`config.mk`:
```
export PLATFORM = ihp-sg13g2
export DESIGN_NAME = i_cache
export DESIGN_NICKNAME = d
export VERILOG_FILES = /design/src/rtl/i_cache.sv
export SDC_FILE = /design/constraint.sdc
export NUM_CORES = 2
export LEC_CHECK = 0
export BUFFER_PORTS_ARGS = -buffer_cell sg13g2_buf_2
export CORE_UTILIZATION = 33
export CTS_CLUSTER_SIZE = 4
export DETAILED_ROUTE_END_ITERATION = 8
export GPL_TIMING_DRIVEN = 0
export PLACE_DENSITY = 0.54
export RECOVER_POWER = 50
export SLEW_MARGIN = 0
export SYNTH_ARGS = -nofsm -noshare
export SYNTH_HDL_FRONTEND = slang
export SYNTH_MEMORY_MAX_BITS = 65536
export SYNTH_SLANG_ARGS = --single-unit
```
`constraint.sdc`:
```
create_clock -name clk -period 2 [get_ports clk]
set_input_delay 0.3 -clock clk [delete_from_list [all_inputs] [get_ports clk]]
set_output_delay 0.3 -clock clk [all_outputs]
set_load 0.01 [all_outputs]
```
`src/rtl/i_cache.sv`:
```
// Direct-mapped, read-only instruction cache. Hits are served from a local
// line array; misses are filled with a single 256-bit line read from memory.
module i_cache #(
  parameter int S_INDEX = 4,
  parameter int CNT_W   = 32
) (
  input  logic             clk,
  input  logic             rst,
  input  logic             mem_read,
  input  logic [31:0]      mem_address,
  output logic             mem_resp,
  output logic [31:0]      mem_rdata,
  input  logic             inval,
  output logic             pmem_read,
  output logic [31:0]      pmem_address,
  input  logic             pmem_resp,
  input  logic [255:0]     pmem_rdata,
  output logic [CNT_W-1:0] hit_count,
  output logic [CNT_W-1:0] miss_count
);

  localparam int SETS  = 1 << S_INDEX;
  localparam int TAG_W = 27 - S_INDEX;

  typedef enum logic [1:0] {
    ST_IDLE  = 2'd0,
    ST_CHECK = 2'd1,
    ST_FILL  = 2'd2,
    ST_RESP  = 2'd3
  } state_t;

  state_t             r_state;
  logic [31:0]        r_req_addr;
  logic [SETS-1:0]    r_valid;
  logic [TAG_W-1:0]   r_tag_mem [SETS];
  logic [255:0]       r_data_mem [SETS];
  logic [TAG_W-1:0]   r_rd_tag;
  logic [255:0]       r_rd_data;
  logic [31:0]        r_fill_word;
  logic [31:0]        r_rdata_hold;
  logic               r_pmem_read;
  logic [31:0]        r_pmem_addr;
  logic [CNT_W-1:0]   r_hit_cnt;
  logic [CNT_W-1:0]   r_miss_cnt;

  logic [S_INDEX-1:0] w_acc_idx;
  logic [S_INDEX-1:0] w_req_idx;
  logic [TAG_W-1:0]   w_req_tag;
  logic [2:0]         w_req_word;
  logic               w_hit;
  logic [31:0]        w_hit_word;
  logic [31:0]        w_line_word;
  logic               w_fill_we;
  logic [SETS-1:0]    w_fill_set;
  logic [SETS-1:0]    w_valid_next;
  logic               w_unused;

  // Address fields: live address indexes the array at accept; the latched
  // request address drives every compare and word select afterwards.
  assign w_acc_idx   = mem_address[4+S_INDEX:5];
  assign w_req_idx   = r_req_addr[4+S_INDEX:5];
  assign w_req_tag   = r_req_addr[31:5+S_INDEX];
  assign w_req_word  = r_req_addr[4:2];
  assign w_hit       = r_valid[w_req_idx] && (r_rd_tag == w_req_tag);
  assign w_hit_word  = r_rd_data[{w_req_word, 5'd0} +: 32];
  assign w_line_word = pmem_rdata[{w_req_word, 5'd0} +: 32];
  assign w_fill_we   = (r_state == ST_FILL) && pmem_resp;
  assign w_fill_set  = w_fill_we ? ({{(SETS-1){1'b0}}, 1'b1} << w_req_idx) : '0;
  assign w_unused    = &{1'b0, r_req_addr[1:0]};

  assign pmem_read    = r_pmem_read;
  assign pmem_address = r_pmem_addr;
  assign hit_count    = r_hit_cnt;
  assign miss_count   = r_miss_cnt;

  // Response decode from registered state: hit answers in CHECK, fill in RESP.
  always_comb begin
    mem_resp  = 1'b0;
    mem_rdata = r_rdata_hold;
    if ((r_state == ST_CHECK) && w_hit) begin
      mem_resp  = 1'b1;
      mem_rdata = w_hit_word;
    end else if (r_state == ST_RESP) begin
      mem_resp  = 1'b1;
      mem_rdata = r_fill_word;
    end else begin
      mem_resp  = 1'b0;
      mem_rdata = r_rdata_hold;
    end
  end

  // Next valid vector: inval wipes everything, a fill in the same edge survives.
  always_comb begin
    w_valid_next = (inval ? '0 : r_valid) | w_fill_set;
  end

  // Valid bits, reset to all-invalid.
  always_ff @(posedge clk) begin
    if (rst) begin
      r_valid <= '0;
    end else begin
      r_valid <= w_valid_next;
    end
  end

  // Tag/data array: synchronous read at accept, line write on fill return.
  always_ff @(posedge clk) begin
    if ((r_state == ST_IDLE) && mem_read) begin
      r_rd_tag  <= r_tag_mem[w_acc_idx];
      r_rd_data <= r_data_mem[w_acc_idx];
    end
    if (w_fill_we) begin
      r_tag_mem[w_req_idx]  <= w_req_tag;
      r_data_mem[w_req_idx] <= pmem_rdata;
    end
  end

  // Last delivered word, so mem_rdata holds between responses.
  always_ff @(posedge clk) begin
    if (rst) begin
      r_rdata_hold <= 32'd0;
    end else if (mem_resp) begin
      r_rdata_hold <= mem_rdata;
    end else begin
      r_rdata_hold <= r_rdata_hold;
    end
  end

  // Control FSM with memory request, fill capture and saturating counters.
  always_ff @(posedge clk) begin
    if (rst) begin
      r_state     <= ST_IDLE;
      r_req_addr  <= 32'd0;
      r_fill_word <= 32'd0;
      r_pmem_read <= 1'b0;
      r_pmem_addr <= 32'd0;
      r_hit_cnt   <= '0;
      r_miss_cnt  <= '0;
    end else begin
      case (r_state)
        ST_IDLE: begin
          if (mem_read) begin
            r_req_addr <= mem_address;
            r_state    <= ST_CHECK;
          end else begin
            r_state    <= ST_IDLE;
          end
        end
        ST_CHECK: begin
          if (w_hit) begin
            if (r_hit_cnt != '1) r_hit_cnt <= r_hit_cnt + CNT_W'(1);
            r_state <= ST_IDLE;
          end else begin
            if (r_miss_cnt != '1) r_miss_cnt <= r_miss_cnt + CNT_W'(1);
            r_pmem_read <= 1'b1;
            r_pmem_addr <= {r_req_addr[31:5], 5'd0};
            r_state     <= ST_FILL;
          end
        end
        ST_FILL: begin
          if (pmem_resp) begin
            r_pmem_read <= 1'b0;
            r_fill_word <= w_line_word;
            r_state     <= ST_RESP;
          end else begin
            r_state     <= ST_FILL;
          end
        end
        ST_RESP: begin
          r_state <= ST_IDLE;
        end
        default: begin
          r_pmem_read <= 1'b0;
          r_state     <= ST_IDLE;
        end
      endcase
    end
  end

endmodule
```
==> metrics.md <==
| Metric | Value |
|---|---|
| Run status | `finished with violations` |
| Failing checks | `fanout limit, setup timing` |
| P&R area growth vs syn | `30.67%` |
| Area contributors post-synth | `dfrbpq_1, mux2_1, mux4_1` |
| GR Util All Layers | `approximately an eighth` |
| Fillers | `about 69k` |
| Period Utilization, post-route | `194.4%` |
| Drt first pass iters | `5` |
| Max FO, Critical Path | `8` |
| Clock sink total | `roughly 4.9k` |
| Final Critical Period | `between 3000 and 4000 ps` |
| Final clock skew | `68.05 ps` |
| Layout Nets | `22.35k` |
| CTS max path bufs | `5` |
| Worst Path Required | `2460 ps` |
| Core ar. | `approximately 1.3 mm2` |
| Net switching fraction of the power | `between 15 and 20%` |
| CP arrival | `~4400 ps` |
| Setup WS post-layout | `-1889 ps` |
| First-pass GRT wire length | `~1600 mm` |
| Worst-Margin Slew | `roughly 940 ps` |
| Top Ports | `423` |
| CP endpoint | `r_rdata_hold[25]$_SDFFE_PP0P_` |
| Vias per std cell | `approximately 6.3` |
| Worst hold slack | `~240 ps` |
| Netlist cell types | `37` |
| Slowest cell on crit path | `buf_1` |
| Routed Antenna Nets | `0` |
| Leak pwr | `just under 50,000 nW` |
| Reg2reg end | `r_rdata_hold[25]$_SDFFE_PP0P_` |
| Setup Crit Path Kind | `reg2reg` |
| Syn avg cell area | `around 30 um2` |
| Clock slew at reported path FFs | `approximately 20 ps` |
| Register area | `about 0.24 mm2` |
| Vias in the first global route | `148.7k` |
| Clock root cell | `buf_16` |
| Final hold vios | `0` |
| #FFs+latches synth | `slightly below 5k` |
| Worst min-delay path class | `in2reg` |
| Non-filler cells, final | `approximately 22k` |
| Synth Instances | `between 10k and 15k` |
| Clock power share | `between 40% and 50%` |
| Setup crit start | `r_req_addr[3]$_SDFFE_PP0P_` |
| Peak VDD IR | `approximately 21,000 uV` |
| Worst R2R Start | `r_req_addr[3]$_SDFFE_PP0P_` |
| Layout cell share with drive strength beyond 1 | `about an eighth` |
| Most common cell in the netlist | `dfrbpq_1` |
| IO Port Bufs | `154` |
| GR Overflow Total | `0` |
| Routability congestion estimate | `approximately 0.53` |
| Slew HR | `a little over three fifths` |
| Slew Limit Fails | `0` |
| DR iter-0 viols | `approximately 9.3k` |
| Drt wl/cell | `57.14 um` |
| Largest net degree at the start of global routing | `17` |
| R2R depth | `30` |
| Die ar. | `around 1.3 mm2` |
| Seq pwr share | `45.3%` |
| Largest stage delay, worst path | `around 600 ps` |
| WL final | `~1300 mm` |
| Worst skew pair latency | `roughly 650 ps` |
| Endpoint class of the critical path | `register` |
| Post-synth top cells | `dfrbpq_1, mux2_1, mux4_1` |
| Post-synth top flop | `dfrbpq_1` |
| Area occupied by multi-input gates | `roughly 0.15 mm2` |
| Internal power | `between 200 and 300 mW` |
| Cell Count Post-Placement | `roughly 20k` |
| DP Wirelength | `between 900 and 1000 mm` |
| Pwr dens | `601.8 mW/mm2` |
| Synthesized area | `about 0.42 mm2` |
| RSZ-0062 raised after global routing | `true` |
| Die H | `1.158 mm` |
| Max Cap Viol | `0` |
| Via Count | `140.6k` |
| Die X | `1.158 mm` |
| YS warnings | `1` |
| Flop-to-flop setup slack | `-1890 ps` |
| Most used cell, CP | `buf_1` |
| Well Taps | `0` |
| Starting Density | `approximately a third` |
| Worst setup SP type | `register` |
| Seq/Total Area, Yosys | `about three fifths` |
| CTS Buf Count | `roughly 1.6k` |
| Max-fanout violation count | `13` |
| H-tree depth | `8` |
| Synth top area share | `around three fifths` |
| Net Sw Power | `~56 mW` |
| Initial antenna violation count | `247` |
| Combinational Power Share | `5.7%` |
| Row cnt | `between 200 and 300` |
| Fmax | `257.1 MHz` |
| Post-route DRC | `0` |
| Final TNS setup | `-1,396,860 ps` |
| Setup-failing EPs final | `about 4.5k` |
| TritonCTS clock tree | `done` |
| Core Util, Final | `a little over two fifths` |
| Post-synth top area cell | `dfrbpq_1` |
-- cells in the final DEF (no fill, tap or decap), types with 17 or more instances in the layout --
master / netlist / routed
buf_2: 324 / 439
buf_4: 161 / 203
nor2_1: 146 / 140
antennanp: 0 / 45
a21oi_1: 96 / 91
nor2b_1: 107 / 107
buf_1: 820 / 1994
nand3_1: 53 / 53
mux2_1: 4885 / 4885
nor3_2: 20 / 22
dfrbpq_1: 4947 / 4946
nand2_2: 1 / 35
nand2_1: 143 / 109
nor3_1: 55 / 53
dlygate4sd3_1: 0 / 235
a22oi_1: 36 / 36
mux4_1: 1523 / 1523
buf_8: 342 / 435
xnor2_1: 23 / 23
nand4_1: 28 / 28
buf_16: 10 / 1666
nor4_1: 17 / 17
tiehi: 1 / 4947
-- critical path, delay by kind of cell, from the launching register on --
kind	cells	cell delay, ps
AO/OA/AOI/OAI	2	260
buffers and inverters	26	2830
flip-flops	1	170
multiplexers	2	490
-- state kept, by name, indices dropped and copies added (netlist names) --
signal and count:
r_rd_data 256, r_rdata_hold 32, r_data_mem 4096, hit_count 32, pmem_address 27, r_tag_mem 368, r_rd_tag 23, r_fill_word 32
r_valid 16, r_req_addr 30, r_state 2, pmem_read 1, miss_count 32
-- per-stage QoR --
stage	power (mW)	setup slack, ps	cell area [um2]
after global routing	333.4	-2124	543800
after CTS	326.7	-2065	541000
after floorplan	160.3	385.9	452200
final	327.4	-1889	544000
after detailed placement	167.3	-2425	462200
after global placement	166.4	-1378	453600
-- layer usage --
metal,part of all wire (%),up-vias,routed length (um),global-route usage (%)
Metal1,-,68980,-,-
Metal2,47,67790,597000,25.56
Metal3,48,3465,601000,20.58
Metal4,4.4,325,55950,0.9885
Metal5,0.89,-,11230,0.3182
-- power groups by stage --
stage          sequential [mW]  combinational (mW)  clock (mW)
2_1_floorplan              148                12.6           0
3_3_place_gp               149                17.3           0
3_5_place_dp               149                18.0           0
4_1_cts                    148                18.6         160
5_1_grt                    149                19.9         165
6_report                   148                18.8         160
-- worst min-delay path by stage --
stage / startpoint / end / slack, ps / cells past startpoint
after floorplan: r_valid[6]$_SDFF_PP0_ / r_valid[6]$_SDFF_PP0_ / 270 / 2
after global placement: r_valid[6]$_SDFF_PP0_ / r_valid[6]$_SDFF_PP0_ / 290 / 2
after detailed placement: r_valid[6]$_SDFF_PP0_ / r_valid[6]$_SDFF_PP0_ / 290 / 2
after CTS: pmem_rdata[199] / r_data_mem[4][199]$_DFFE_PP_ / 0.1 / 2
after global routing: pmem_rdata[79] / r_data_mem[14][79]$_DFFE_PP_ / 5 / 3
final: pmem_rdata[91] / r_data_mem[12][91]$_DFFE_PP_ / 240 / 2
-- final cells by class --
class / instances / share of cell area [%]
Sequential cell: 4947 / 44.55
Multi-Input combinational cell: 7210 / 28.36
Clock buffer: 1605 / 13.38
Tie cell: 4952 / 6.607
Buffer: 1654 / 3.878
Timing Repair Buffer: 1713 / 3.157
Antenna cell: 45 / 0.04503
Inverter: 16 / 0.01734
Clock inverter: 1 / 0.001001
-- logic make-up after synthesis --
logic type | count (synthesis) | synth area share, %
buffers and inverters | 1673 | 4.765
xor gates and xnor gates | 23 | 0.08020
muxes | 6408 | 35.23
AOI/OAI and AO/OA | 146 | 0.3344
other | 2 | 0.003487
DFF | 4947 | 58.22
and+or+nand+nor | 633 | 1.369
-- repair_timing --
item | CTS | global route
setup buffers | 190 | 56
pin swaps | 86 | 41
resized for setup | 189 | 480
endpoints found under the hold margin | 1374 | 36
endpoints found under the setup margin | 4664 | 4355
hold buffers | 224 | 11
Power figures use the tool's default switching activity.
